`src/rtl/fsm5_pkg.sv`:
```
// Shared encodings for the input conditioner and the downstream 5-state pulse-counting FSM.
package fsm5_pkg;

  typedef enum logic [1:0] {
    ST_LO  = 2'b00,
    ST_QHI = 2'b01,
    ST_HI  = 2'b10,
    ST_QLO = 2'b11
  } cond_state_t;

  localparam int GLITCH_W = 8;

  typedef enum logic [2:0] {
    s0 = 3'd0,
    s1 = 3'd1,
    s2 = 3'd2,
    s3 = 3'd3,
    s4 = 3'd4
  } fsm5_state_t;

  function automatic logic [GLITCH_W-1:0] sat_inc(input logic [GLITCH_W-1:0] v);
    return (v == '1) ? v : v + GLITCH_W'(1);
  endfunction

endpackage

```
`src/rtl/in_pulse_cond_if.sv`:
```
// Signal bundle between a raw-input source and in_pulse_cond.
// GLITCH_CNT exists only when IN_COND_GLITCH_CNT_EN is defined.
interface in_pulse_cond_if;
  logic RAW_IN;
  logic EN;
  logic IN_PULSE;
  logic LEVEL;
  logic BUSY;
`ifdef IN_COND_GLITCH_CNT_EN
  logic [fsm5_pkg::GLITCH_W-1:0] GLITCH_CNT;

  modport master (output RAW_IN, EN, input IN_PULSE, LEVEL, BUSY, GLITCH_CNT);
  modport slave  (input RAW_IN, EN, output IN_PULSE, LEVEL, BUSY, GLITCH_CNT);
`else
  modport master (output RAW_IN, EN, input IN_PULSE, LEVEL, BUSY);
  modport slave  (input RAW_IN, EN, output IN_PULSE, LEVEL, BUSY);
`endif
endinterface

```
`src/rtl/sync_chain.sv`:
```
// Multi-flop synchroniser for an asynchronous level; q is the last stage.
module sync_chain #(
  parameter int SYNC_STAGES = 2
) (
  input  logic CLK,
  input  logic RST,
  input  logic d,
  output logic q
);

  logic [SYNC_STAGES-1:0] stages;

  // NOTE: flops use non-blocking assignment so every stage samples its predecessor's old value.
  always_ff @(posedge CLK) begin
    if (RST) stages <= '0;
    else     stages <= {stages[SYNC_STAGES-2:0], d};
  end

  assign q = stages[SYNC_STAGES-1];

endmodule

```
`src/rtl/in_pulse_cond.sv`:
```
// Synchronise, debounce and edge-detect a raw input into one-cycle IN pulses for FSM5.
// Optional rejected-glitch counter: define IN_COND_GLITCH_CNT_EN.
module in_pulse_cond
  import fsm5_pkg::*;
#(
  parameter int SYNC_STAGES     = 2,
  parameter int DEBOUNCE_CYCLES = 4,
  parameter int CNT_W           = 3
) (
  input  logic           CLK,
  input  logic           RST,
  in_pulse_cond_if.slave io
);

  localparam bit             SINGLE   = (DEBOUNCE_CYCLES == 1);
  localparam int             DC_LAST  = (DEBOUNCE_CYCLES > 1) ? DEBOUNCE_CYCLES - 2 : 0;
  localparam logic [CNT_W-1:0] CNT_LAST = CNT_W'(DC_LAST);

  logic              sync_q;
  cond_state_t       state_q, state_d;
  logic [CNT_W-1:0]  cnt_q, cnt_d;
  logic              level_q, level_d;
  logic              pulse_q, pulse_d;
`ifdef IN_COND_GLITCH_CNT_EN
  logic [GLITCH_W-1:0] glitch_q;
  logic                glitch_inc;
`endif

  sync_chain #(.SYNC_STAGES(SYNC_STAGES)) u_sync (
    .CLK (CLK),
    .RST (RST),
    .d   (io.RAW_IN),
    .q   (sync_q)
  );

  always_ff @(posedge CLK) begin
    if (RST) begin
      state_q  <= ST_LO;
      cnt_q    <= '0;
      level_q  <= 1'b0;
      pulse_q  <= 1'b0;
`ifdef IN_COND_GLITCH_CNT_EN
      glitch_q <= '0;
`endif
    end else begin
      state_q  <= state_d;
      cnt_q    <= cnt_d;
      level_q  <= level_d;
      pulse_q  <= pulse_d;
`ifdef IN_COND_GLITCH_CNT_EN
      if (glitch_inc) glitch_q <= sat_inc(glitch_q);
`endif
    end
  end

  // NOTE: every output of this block gets a default first, so no path can infer a latch.
  always_comb begin
    state_d    = state_q;
    cnt_d      = cnt_q;
    level_d    = level_q;
    pulse_d    = 1'b0;
`ifdef IN_COND_GLITCH_CNT_EN
    glitch_inc = 1'b0;
`endif
    if (!io.EN) begin
      // Disabled: drop any qualification back to the stable state, silently.
      cnt_d   = '0;
      state_d = (state_q == ST_HI || state_q == ST_QLO) ? ST_HI : ST_LO;
    end else begin
      case (state_q)
        ST_LO: if (sync_q) begin
          cnt_d = '0;
          if (SINGLE) begin
            state_d = ST_HI;
            level_d = 1'b1;
            pulse_d = 1'b1;
          end else begin
            state_d = ST_QHI;
          end
        end
        ST_QHI: begin
          if (!sync_q) begin
            state_d = ST_LO;
            cnt_d   = '0;
`ifdef IN_COND_GLITCH_CNT_EN
            glitch_inc = 1'b1;
`endif
          end else if (SINGLE || cnt_q == CNT_LAST) begin
            state_d = ST_HI;
            level_d = 1'b1;
            pulse_d = 1'b1;
            cnt_d   = '0;
          end else begin
            cnt_d = cnt_q + CNT_W'(1);
          end
        end
        ST_HI: if (!sync_q) begin
          cnt_d = '0;
          if (SINGLE) begin
            state_d = ST_LO;
            level_d = 1'b0;
          end else begin
            state_d = ST_QLO;
          end
        end
        ST_QLO: begin
          if (sync_q) begin
            state_d = ST_HI;
            cnt_d   = '0;
`ifdef IN_COND_GLITCH_CNT_EN
            glitch_inc = 1'b1;
`endif
          end else if (SINGLE || cnt_q == CNT_LAST) begin
            state_d = ST_LO;
            level_d = 1'b0;
            cnt_d   = '0;
          end else begin
            cnt_d = cnt_q + CNT_W'(1);
          end
        end
        default: begin
          state_d = ST_LO;
          cnt_d   = '0;
        end
      endcase
    end
  end

  assign io.IN_PULSE = pulse_q;
  assign io.LEVEL    = level_q;
  assign io.BUSY     = (state_q == ST_QHI) || (state_q == ST_QLO);
`ifdef IN_COND_GLITCH_CNT_EN
  assign io.GLITCH_CNT = glitch_q;
`endif

endmodule
```
`src/flat_wrapper.sv`:
```
// flat-port wrapper written by rule: the top's interface ports become plain ports
module in_pulse_cond_flat import fsm5_pkg::*;
#(
  parameter int SYNC_STAGES     = 2,
  parameter int DEBOUNCE_CYCLES = 4,
  parameter int CNT_W           = 3
)
  (CLK, RST, io_RAW_IN, io_EN, io_IN_PULSE, io_LEVEL, io_BUSY);
  in_pulse_cond_if io_i ();
  input  logic CLK;
  input  logic RST;
  input wire logic [$bits(io_i.RAW_IN)-1:0] io_RAW_IN;
  input wire logic [$bits(io_i.EN)-1:0] io_EN;
  output wire logic [$bits(io_i.IN_PULSE)-1:0] io_IN_PULSE;
  output wire logic [$bits(io_i.LEVEL)-1:0] io_LEVEL;
  output wire logic [$bits(io_i.BUSY)-1:0] io_BUSY;
  assign io_i.RAW_IN = io_RAW_IN;
  assign io_i.EN = io_EN;
  assign io_IN_PULSE = io_i.IN_PULSE;
  assign io_LEVEL = io_i.LEVEL;
  assign io_BUSY = io_i.BUSY;
  in_pulse_cond #(.SYNC_STAGES(SYNC_STAGES), .DEBOUNCE_CYCLES(DEBOUNCE_CYCLES), .CNT_W(CNT_W)) u_core (.CLK(CLK), .RST(RST), .io(io_i));
endmodule
```
`config.mk`:
```
export PLATFORM = asap7
export DESIGN_NAME = in_pulse_cond_flat
export DESIGN_NICKNAME = d
export VERILOG_FILES = /design/src/rtl/fsm5_pkg.sv /design/src/rtl/in_pulse_cond_if.sv /design/src/rtl/sync_chain.sv /design/src/rtl/in_pulse_cond.sv /design/src/flat_wrapper.sv
export SDC_FILE = /design/constraint.sdc
export NUM_CORES = 1
export LEC_CHECK = 0
export ABC_AREA = 1
export CORE_AREA = 1.5 1.5 5.6 5.8
export CORNER = BC
export DETAILED_ROUTE_END_ITERATION = 6
export DIE_AREA = 0 0 7.1 7.3
export DONT_BUFFER_PORTS = 1
export GPL_TIMING_DRIVEN = 0
export PLACE_DENSITY = 0.55
export SYNTH_ARGS = -nofsm -noshare
export SYNTH_HDL_FRONTEND = slang
export SYNTH_SLANG_ARGS = --single-unit
```
`constraint.sdc`:
```
# times in ps, capacitances in fF
create_clock -name CLK -period 163 [get_ports CLK]
set_input_delay 32.6 -clock CLK [delete_from_list [all_inputs] [get_ports CLK]]
set_output_delay 32.6 -clock CLK [all_outputs]
set_load 1 [all_outputs]
```
-- Word level (Yosys, flattened, before mapping)
Cells that the tools add are included.
- word-level logic and storage cells: 53
- input bits: 4
- latch bits: 0
- bits in registers: 9
- output and inout port bits: 3
- memories: 0
- memory bits (writable): 0
- bits in read-only memories: 0
- equal/unequal tests: 14
- div/mod/pow operators: 0
- muxes and demuxes: 21
- reduce and logical (&&, ||, !) cells: 9
- multipliers: 0
- $lt $le $gt $ge: 0
- $add $sub $neg: 1
- shifts and indexed selects: 0
- bitwise operators: 3
- operators with widths (operator ; number):
    2-bit two-way mux ; 8
    3-bit two-way mux ; 5
    3-bit case mux with 4 select lines ; 1
    2-bit != test (second input constant) ; 4
    4-bit by 3-bit != test with 1-bit output (second input constant) ; 2
    2-bit case mux with 4 select lines ; 1
    3-bit != test (second input constant) ; 2
    6-bit AND reduction ; 1
    1-bit two-way mux ; 5
    2-bit equality test (second input constant) ; 2
    2-bit by 1-bit != test with 1-bit output (second input constant) ; 2
    4-bit AND reduction ; 1
    4-bit OR reduction ; 1
    3-bit by 1-bit adder with 3-bit output (second input constant) ; 1
    3-bit by 2-bit equality test with 1-bit output (second input constant) ; 1
    1-bit inverter ; 3
    2-bit by 1-bit equality test with 1-bit output (second input constant) ; 1
    2-bit logical NOT ; 1
    1-bit logical OR ; 2
    1-bit case mux with 2 select lines ; 1
    2-bit AND reduction ; 1
    2-bit nonzero test ; 1
    2-bit OR reduction ; 1

-- Logic depth before layout (Yosys ltp)
Gate-level depths: netlist of the first run.
- depth after elaboration: 5
- mapped depth: 6
- gate-level depth less buffers: 6

-- By module
Synthesis of the first run repeated with hierarchy kept, for this count alone.
- cell total of the unflattened synthesis: 54
- area, all modules: 6.911 µm²
- by module, submodules not included (module ; cells each ; seq. area each (µm²) ; area an instance (µm²) ; instances):
    in_pulse_cond ; 48 ; 2.041 ; 5.934 ; 1
    sync_chain ; 6 ; 0.583 ; 0.977 ; 1

-- Least setup slack after synthesis of the first run
Ideal clock, no wire load.
- kind: reg2reg
- start point: reg u_core.state_q[1]
- end point: reg u_core.state_q[1]
- stages on the path, launching flop included: 6
- path slack: 23.3 ps
- path buffers: 0
- clock period less this slack: 139.7 ps
- arrival time: 124.4 ps
- library setup time: 15.3 ps
- data required time: 147.7 ps
- cells stage by stage: DFFHQNx1 -> XOR2x2 -> NAND2x2 -> OAI21x1 -> AND2x4 -> NOR2x2
- cells in the longest elaborated chain, start to end: 4
- elaborated cells on any way between the ends: 13
- classes of those cells: eq/ne: 7; mux: 3; reduce/logical: 3
- ends and longest elaborated chain (what ; line ; RTL):
    start: declaration ; in_pulse_cond.sv:20 ; cond_state_t state_q, state_d;
    start signal: assignment ; in_pulse_cond.sv:46 ; state_q <= state_d;
    branches (longest 4 deep; another with 4-bit by 3-bit != test with 1-bit output) ; n/a ;
Parallel ways; which one is timed is not known.
A chain may end at the register's enable or synchronous reset.

-- Worst setup path in the final report of the first run
Same ends and word-level chain as after synthesis.

==> results of run 1 <==
[state kept, by name, indices dropped and copies added, names as in the netlist]
register,count
u_core.state_q,2
u_core.u_sync.stages,2
u_core.io.IN_PULSE,1
u_core.io.LEVEL,1
u_core.cnt_q,3
[metrics by stage]
step	hold WS, ps	instance area, sq um
finish	3.62	7.87
global route	1.92	7.87
global placement	28.0	7.51
CTS	3.31	7.87
detailed placement	28.0	7.51
floorplan	27.3	6.63
[final timing paths]
check / start / to / slack [ps]
worst max-delay path: u_core.state_q[1] / u_core.state_q[1] / 23
worst min-delay path: io_RAW_IN / u_core.u_sync.stages[0] / 4
worst max register to register: u_core.state_q[1] / u_core.state_q[1] / 23
worst min register to register: u_core.u_sync.stages[0] / u_core.u_sync.stages[1] / 34
[final cells by class]
| cell class | count | area share [%] |
|---|---|---|
| sequential | 9 | 33.3 |
| inverter | 11 | 7.41 |
| multi-input combinational | 30 | 43.5 |
| clock buffer | 4 | 3.70 |
| tap | 30 | 11.1 |
| timing repair buffer | 1 | 0.926 |
[power groups by stage]
stage	Clock, mW	Sequential, mW	Combinational [mW]
after global placement	0	0.0883	0.00945
after floorplan	0	0.0882	0.00896
after detailed placement	0	0.0883	0.00961
final	0.0616	0.0857	0.0104
after CTS	0.0619	0.0857	0.0105
after global routing	0.0655	0.0856	0.0110
[cell usage in the layout (no fill, tap or decap)]
cell	count
NAND3x1	1
DFFHQNx1	9
XOR2x2	3
NAND2x2	1
OA211x2	1
NAND2x1	3
INVx1	7
NOR2x1	5
AND2x4	1
AND2x2	1
AOI211x1	1
OR2x2	1
AOI21x1	3
OAI21x1	4
INVx5	1
OA21x2	1
AND3x1	3
BUFx2	5
NOR2x2	1
INVx2	3
[metal layers]
| metal | vias to the layer above | share of wire [%] |
|---|---|---|
| M1 | 164 | - |
| M4 | 9 | 7.6 |
| M3 | 16 | 51 |
| M6 | 0 | 0 |
| M5 | 0 | 4.3 |
| M2 | 201 | 36 |
| M7 | - | 0 |
[critical path, cell delays in order (launching register included)]
cell and delay, ps:
DFFHQNx1 49, XOR2x2 34, NAND2x2 13, OAI21x1 12, AND2x4 18, NOR2x2 7
[kinds of logic after synthesis]
group | after synthesis | share of synthesized area (%)
AOI/OAI and AO/OA | 10 | 18.2
and+or+nand+nor | 17 | 26.2
xor gates and xnor gates | 3 | 7.25
buffers and inverters | 11 | 8.79
DFF | 9 | 39.6
[repair_timing]
item                                   in CTS  in global routing
endpoints found under the hold margin       2                  0
setup buffers                               0                  0
hold buffers                                1                  0
==> results.yml, run 1 <==
clock_tree:
  clk_pin_slew_ps: 13
  clock_latency_ps: 28
  clkSinkCount: 9
  cts_tree: "built"
  clockRootBuffer: "BUFx2"
  ctsResizeCount: 0
  numCtsBuffers: 3
  htree_levels: 1
  cts_buffer_depth: 2
power_and_ir_drop:
  switching_power_mw: 0.0368
  p_total_mw: 0.158
  p_seq_share_pct: 54.3
  power.share.clock_pct: 39.1
  cell_internal_pwr_mw: 0.121
  p_per_area_nw_per_um2: 20000
  p_leak_nw: 4.44
  ir_drop_mv: 4.60
  p_comb_share_pct: 6.6
  swShare_pct: 23.4
final_layout:
  fin_cells: 85
  drive_gt1_share_pct: 34.5
  area_delta_synth_final_pct: 18.7
  nFillCells: 100
  multiInputGateArea_sq_um: 3.43
  layout.nets: 60
  diodes: 0
  utilization_pct: 48.0
  regArea_sq_um: 2.62
timing:
  rsz0062_at_grt: "false"
  slew_headroom_pct: 83.5
  min_period_over_period_pct: 86.1
  max_clock_freq_mhz: 7130
  setup_viol: 0
  fin_crit_ps: 140
  drv_slew: 0
  tns_ps: 0
  finalHoldViolations: 0
  skew_ps: 1.21
  worst_pin_slew_ps: 52.9
  layout_setup_ws_ps: 22.7
placement:
  dp.cells: 80
  port-buffer-count: 0
  routabilityCongestion: 0.482
  pre_cts_slack_ps: 17.0
  dpl.hpwl_microns: 81.9
floorplan:
  die_y_microns: 7.30
  core-area_sq_um: 16.4
  design.die.area_sq_um: 51.8
  ios: 7
  start_util_pct: 40.4
  die_width_microns: 7.10
  rows: 15
detailed_routing:
  wl_m3_microns: 47
  via_per_inst: 4.59
  vias: 390
  wire_per_inst_microns: 1.08
  routed_wirelength_microns: 92
  wl_m2_microns: 33
  dr.pass1.iters: 2
  first_iter_violations: 1
  dr_wl_m4_microns: 7
  final_antenna_net_count: 0
  drc_errors: 0
yosys:
  yosysWarningCount: 1
  synth_top_area_cell: "DFFHQNx1"
  synth.avg_cell_area_sq_um: 0.133
  netlist.area_leader.share_pct: 39.6
  synth_cells: 50
  ys_seq_area_share_pct: 39.6
  ys_ff_latch: 9
  synthArstFlopShare_pct: 0
  ys_types: 19
  ys_top_cells_by_area: "DFFHQNx1 (40%), XOR2x2 (7.3%), OAI21x1 (7.0%)"
  netlist_area_sq_um: 6.63
  synth_common_cells: "DFFHQNx1 (9), INVx1 (7), NOR2x1 (5)"
  synth_ff_type: "DFFHQNx1"
  yosysMostFrequentCell: "DFFHQNx1"
  syn_nets: 54
worst_setup_path:
  reg2reg_depth: 5
  critical_path_class: "flop to flop"
  critPathMaxFanout: 4
  critPathArrivalTime_ps: 163
  worstPathRequired_ps: 185
  startpoint_type: "flop"
  critPathCaptureType: "flop"
global_route:
  top_usage_layer: "M3"
  grt_max_degree: 6
  m3_usage_pct: 5.42
  grt_pass1_vias: 431
  globalRoutem4Util_pct: 1.78
  grt.overflow.total: 0
  gr-usage-all-layers_pct: 2.67
  m2_usage_pct: 4.26
  grt_pass1_wl_microns: 163
hold_path:
  hold_depth: 1
  hold_class: "input pin to flop"
job:
  drv_cap: 0
outcome:
  status: "complete, no violations"
Note: power is estimated with default switching activity, not from simulation.
==> run 2, diff against run 1 <==
--- a/config.mk
+++ b/config.mk
@@ -12,7 +12,9 @@
 export DIE_AREA = 0 0 7.1 7.3
 export DONT_BUFFER_PORTS = 1
 export GPL_TIMING_DRIVEN = 0
-export PLACE_DENSITY = 0.55
+export PLACE_DENSITY = 0.57
 export SYNTH_ARGS = -nofsm -noshare
 export SYNTH_HDL_FRONTEND = slang
+export SYNTH_HIERARCHICAL = 1
+export SYNTH_MINIMUM_KEEP_SIZE = 0
 export SYNTH_SLANG_ARGS = --single-unit
==> constraint.sdc (replaced) <==
# times in ps, capacitances in fF
create_clock -name CLK -period 180 [get_ports CLK]
set_input_delay 36 -clock CLK [delete_from_list [all_inputs] [get_ports CLK]]
set_output_delay 36 -clock CLK [all_outputs]
set_load 1 [all_outputs]
==> run 2 against run 1 <==
Clock power down 8.9%; critical path depth rose by 1; power shrank 8.3%; count of clock-buffer cells in the layout unchanged; routed wire length is 2.2% lower; combinational power is 6% higher; design area up 3.5%; worst hold slack lost 3.1 ps; clock skew hardly changed; global-route usage shrank 0.25 points; area after synthesis rose by 4.2%; sequential power decreased by 9.6%.
==> results.yml, run 2 <==
outcome:
  status: "complete, no violations"
yosys:
  synth_ff_type: "DFFHQNx1"
  synth.avg_cell_area_sq_um: 0.128
  ys_top_cells_by_area: "DFFHQNx1 (38%), NOR2x2 (8.4%), OAI21x1 (6.8%)"
  synth_common_cells: "DFFHQNx1 (9), INVx1 (8), INVx2 (5), NAND2x1 (5), NOR2x1 (5)"
  syn_nets: 58
  synth_cells: 54
  synthXorXnorAreaFrac_pct: 4.85
  ys_ff_latch: 9
  yosys.area_share.simple_pct: 32.3
  synth_top_area_cell: "DFFHQNx1"
  ys_types: 20
  netlist_area_sq_um: 6.91
  yosysWarningCount: 34
  yosys.area_share.adder_pct: 0
  synthArstFlopShare_pct: 0
  ys_seq_area_share_pct: 38.0
  netlist.area_leader.share_pct: 38.0
  synth_compound_area_share_pct: 14.6
  yosysMostFrequentCell: "DFFHQNx1"
  synth_comb_area_leader: "simple AND/OR/NAND/NOR gates"
timing:
  rsz0062_at_grt: "false"
  fin_crit_ps: 137
  hold_slack_ps: 0.555
  worst_pin_slew_ps: 43.4
  max_clock_freq_mhz: 7280
  finalHoldViolations: 0
  drv_slew: 0
  tns_ps: 0
  layout_setup_ws_ps: 42.6
  min_period_over_period_pct: 76.3
  setup_viol: 0
  slew_headroom_pct: 86.4
  skew_ps: 1.24
placement:
  dpl_cell_area_sq_um: 7.79
  pre_cts_slack_ps: 35.6
  dpl.hpwl_microns: 75.4
  port-buffer-count: 0
  routabilityCongestion: 0.473
floorplan:
  rows: 15
  die_width_microns: 7.10
  ios: 7
  core-area_sq_um: 16.4
  die_y_microns: 7.30
  design.die.area_sq_um: 51.8
  start_util_pct: 42.1
detailed_routing:
  wl_m3_microns: 41
  wire_per_inst_microns: 1.01
  first_iter_violations: 1
  vias: 382
  final_antenna_net_count: 0
  dr_wl_m4_microns: 10
  wl_m2_microns: 36
  drc_errors: 0
  dr.pass1.iters: 2
  via_per_inst: 4.29
  routed_wirelength_microns: 90
clock_tree:
  numCtsBuffers: 3
  htree_levels: 1
  cts_tree: "built"
  clockRootBuffer: "BUFx2"
  clk_pin_slew_ps: 13
  cts_buffer_depth: 2
  clock_latency_ps: 28
  clkSinkCount: 9
global_route:
  grt_pass1_wl_microns: 153
  gr-usage-all-layers_pct: 2.42
  grt_pass1_vias: 378
  grt.overflow.total: 0
  grt_max_degree: 6
final_layout:
  regMostFlops: "u_core/cnt_q"
  mostFrequentLayoutCells: "DFFHQNx1 (9), INVx1 (8)"
  multiInputGateArea_sq_um: 3.57
  regArea_sq_um: 2.62
  largest_reg_flops: 3
  layout.nets: 64
  reg.largest.list: "u_core/cnt_q: 3 flops, u_core/state_q: 2 flops, u_core/u_sync/stages: 2 flops"
  diodes: 0
  drive_gt1_share_pct: 35.6
  stdcell_area_sq_um: 8.15
  area_delta_synth_final_pct: 17.9
  final_common_cell: "DFFHQNx1"
  nFillCells: 100
hold_path:
  min_from: "RST"
  min_to: "u_core/u_sync/stages[0]"
  hold_class: "input pin to flop"
  hold_depth: 1
power_and_ir_drop:
  swShare_pct: 24.0
  ir_drop_mv: 3.31
  p_leak_nw: 4.35
  power.share.clock_pct: 38.8
  p_seq_share_pct: 53.6
  p_per_area_nw_per_um2: 17700
  p_total_mw: 0.145
  cell_internal_pwr_mw: 0.110
  p_comb_share_pct: 7.6
  switching_power_mw: 0.0347
worst_setup_path:
  slowest_stage: "DFFHQNx1"
  critPathCaptureType: "flop"
  critical_path_class: "flop to flop"
  rr_endpoint: "u_core/state_q[1]"
  reg2reg_slack_ps: 43
  crit_chain: "INVx1 > NOR2x1 > OAI21x1 > OAI21x1 > AND2x2 > NOR2x2"
  critical_path.most_common_cell: "OAI21x1"
  r2r-start: "u_core/u_sync/stages[1]"
  critPathArrivalTime_ps: 160
  reg2reg_depth: 6
  worst_path_largest_cell_delay_ps: 35
  critPathMaxFanout: 4
  worstPathRequired_ps: 202
  startpoint_type: "flop"
job:
  drv_cap: 0
[run 2: worst max-delay path by stage]
stage                            startpoint           endpoint
floorplan           u_core/u_sync/stages[1]  u_core/state_q[1]
global placement    u_core/u_sync/stages[1]  u_core/state_q[1]
detailed placement  u_core/u_sync/stages[1]  u_core/state_q[1]
CTS                 u_core/u_sync/stages[1]  u_core/state_q[1]
global route        u_core/u_sync/stages[1]    u_core/cnt_q[2]
finish              u_core/u_sync/stages[1]  u_core/state_q[1]
[run 2: routing by layer]
metal | track usage, % | up-vias | part of all wire (%)
M6 | 0 | 0 | 0
M2 | 4.15 | 193 | 40
M1 | - | 171 | -
M5 | 1.02 | 0 | 1.1
M7 | 0 | - | 0
M3 | 4.79 | 14 | 46
M4 | 1.95 | 4 | 11
[run 2: logic make-up after synthesis]
kind of cell	Yosys count
buffers and inverters	14
XOR/XNOR	2
AO/OA/AOI/OAI	9
AND/OR/NAND/NOR	20
flip-flops	9
[run 2: cell type report]
class	instances	share of cell area, %
clock buffer	4	3.58
inverter	14	8.77
multi-input combinational	31	43.8
sequential	9	32.2
tap	30	10.7
timing repair buffer	1	0.894
[run 2: worst max-delay path, delay by kind of cell, from the launching register on]
| kind | cells | cell delay [ps] |
|---|---|---|
| buffers and inverters | 1 | 16 |
| AO/OA/AOI/OAI | 2 | 36 |
| flip-flops | 1 | 35 |
| AND/OR/NAND/NOR | 3 | 44 |
[run 2: what timing repair did]
| action | CTS | global route |
|---|---|---|
| gates resized for setup | 0 | 0 |
| endpoints found under the setup margin | 0 | 0 |
| endpoints found under the hold margin | 1 | 0 |
| hold buffers | 1 | 0 |
| setup buffers | 0 | 0 |
[run 2: per-stage QoR]
step / utilization [%] / std cells
finish: 49.7 / 89
global route: 49.7 / 89
CTS: 49.7 / 89
detailed placement: 47.5 / 84
global placement: 47.5 / 84
floorplan: - / 54
[run 2: power groups by stage]
stage | logic (mW) | registers [mW] | clock network [mW]
floorplan | 0.00968 | 0.0798 | 0
global placement | 0.0103 | 0.0799 | 0
detailed placement | 0.0103 | 0.0799 | 0
CTS | 0.0111 | 0.0775 | 0.0566
global route | 0.0115 | 0.0775 | 0.0590
finish | 0.0110 | 0.0775 | 0.0561
==> run 3, diff against run 2 <==
--- a/config.mk
+++ b/config.mk
@@ -12,7 +12,7 @@
 export DIE_AREA = 0 0 7.1 7.3
 export DONT_BUFFER_PORTS = 1
 export GPL_TIMING_DRIVEN = 0
-export PLACE_DENSITY = 0.57
+export PLACE_DENSITY = 0.59
 export SYNTH_ARGS = -nofsm -noshare
 export SYNTH_HDL_FRONTEND = slang
 export SYNTH_HIERARCHICAL = 1
==> constraint.sdc (replaced) <==
# times in ps, capacitances in fF
create_clock -name CLK -period 120 [get_ports CLK]
set_input_delay 24 -clock CLK [delete_from_list [all_inputs] [get_ports CLK]]
set_output_delay 24 -clock CLK [all_outputs]
set_load 1 [all_outputs]
==> run 3 against run 2 <==
The run now ends with setup timing unresolved; sequential power increased by 50%; maximum frequency increased by 3.8%; design area up 7.9%; critical path depth decreased by 1; worst setup slack got worse by 55 ps; utilization grew 3.9 points; sequential share of layout area shrank 2.0 points; flip-flop and latch count unchanged; clock skew about the same; critical path type unchanged; largest power group unchanged.
==> results.yml, run 3 (synthesis gave the netlist of run 2 again) <==
hold_path:
  hold_class: "input pin to flop"
detailed_routing:
  routed_wirelength_microns: 94
  wl_m2_microns: 40
  dr.pass1.iters: 1
  wl_m3_microns: 40
  final_antenna_net_count: 0
  top_layer: "M5"
  vias: 430
  wire_per_inst_microns: 0.989
  first_iter_violations: 0
  drc_errors: 0
  via_per_inst: 4.53
  dr_wl_m4_microns: 7
timing:
  setup_viol: 5
  worst_pin_slew_ps: 42.3
  slew_headroom_pct: 86.8
  skew_ps: 1.26
  rsz0062_at_grt: "true"
  max_clock_freq_mhz: 7550
  drv_slew: 0
  fin_crit_ps: 132
  finalHoldViolations: 0
  layout_setup_ws_ps: -12.4
  min_period_over_period_pct: 110
final_layout:
  drive_gt1_share_pct: 47.7
  largest_reg_flops: 3
  final_common_cell: "BUFx2"
  regMostFlops: "u_core/cnt_q"
  multiInputGateArea_sq_um: 3.70
  mostFrequentLayoutCells: "BUFx2 (9), INVx1 (7), DFFHQNx1 (7), INVx2 (6)"
  area_delta_synth_final_pct: 27.2
  layout.nets: 70
  diodes: 0
  reg.largest.list: "u_core/cnt_q: 3 flops, u_core/state_q: 2 flops, u_core/u_sync/stages: 2 flops"
  fin_cells: 95
  nFillCells: 92
  regArea_sq_um: 2.65
global_route:
  grt_pass1_vias: 398
  grt.overflow.total: 0
  grt_pass1_wl_microns: 159
  gr-usage-all-layers_pct: 2.59
  grt_max_degree: 6
floorplan:
  core-area_sq_um: 16.4
  die_y_microns: 7.30
  start_util_pct: 42.1
  rows: 15
  design.die.area_sq_um: 51.8
  die_width_microns: 7.10
  ios: 7
power_and_ir_drop:
  p_total_mw: 0.223
  p_per_area_nw_per_um2: 25300
  p_leak_nw: 5.00
  ir_drop_mv: 4.66
worst_setup_path:
  worstPathRequired_ps: 143
  startpoint_type: "flop"
  critPathMaxFanout: 4
  critPathArrivalTime_ps: 155
  reg2reg_slack_ps: -12
  critPathCaptureType: "flop"
  critical_path_class: "flop to flop"
clock_tree:
  clk_pin_slew_ps: 14
  numCtsBuffers: 3
  cts_tree: "built"
  clkSinkCount: 9
  htree_levels: 1
  clockRootBuffer: "BUFx2"
  cts_buffer_depth: 2
  clock_latency_ps: 29
placement:
  routabilityCongestion: 0.472
  dp.cells: 84
  dpl.hpwl_microns: 73
  port-buffer-count: 0
outcome:
  status: "finished, violations left"
  violations: "setup timing"
job:
  drv_cap: 0
==> run 3: changes by cell type in the layout (fill, tap and decap cells not counted), sizes merged <==
cell,change
BUF,+6
==> run 3: metrics by stage <==
step	hold WS (ps)	instance area [sq um]	setup WS (ps)	util, %	TNS (ps)
after global routing	2.32	8.79	-15.1	53.6	-60.9
after floorplan	18.5	7.06	-12.1	-	-35.9
after global placement	19.0	7.93	-17.9	48.4	-69.5
after CTS	1.31	8.62	-11.9	52.5	-42.6
final	2.81	8.79	-12.4	53.6	-43.2
after detailed placement	19.1	7.93	-16.9	48.4	-69.3
==> run 3: per-layer routing <==
layer,vias up,GRT usage (%)
M1,184,-
M2,226,5.16
M3,12,4.22
M4,8,1.87
M5,0,1.70
M6,0,0
M7,-,0
==> run 3: area by class of cell <==
type	count	area share, %
well taps	30	9.95
clock buffers	4	3.32
repair buffers	7	6.14
flip-flops and latches	9	30.2
inverters	14	8.29
multi-input cells	31	42.1
==> run 3: report_power, final <==
part	leakage, nW	internal (mW)	switching (mW)
logic	3.26	0.00881	0.0121
registers	1.57	0.115	0.00161
clock network	0.174	0.0441	0.0416
==> run 3: path summary, 6_finish.rpt <==
path,startpoint,to,cells after the start
worst max register to register,u_core/state_q[1],u_core/state_q[1],5
worst max-delay path,u_core/state_q[1],u_core/state_q[1],5
worst min register to register,u_core/u_sync/stages[0],u_core/u_sync/stages[1],2
worst min-delay path,io_RAW_IN,u_core/u_sync/stages[0],3
==> run 3: repair_timing <==
action / 4_1_cts / 5_1_grt
gates cloned: 0 / 0
hold buffers: 4 / 1
endpoints found under the hold margin: 3 / 1
pin swaps: 1 / 4
endpoints found under the setup margin: 6 / 7
setup buffers: 1 / 1
gates resized for setup: 1 / 1
==> run 3: critical path: stages, from the launching register on <==
cell	delay [ps]
DFFHQNx1	45
NOR2x1	19
OAI21x1	22
OAI21x1	13
AND2x2	20
NOR2x2	7
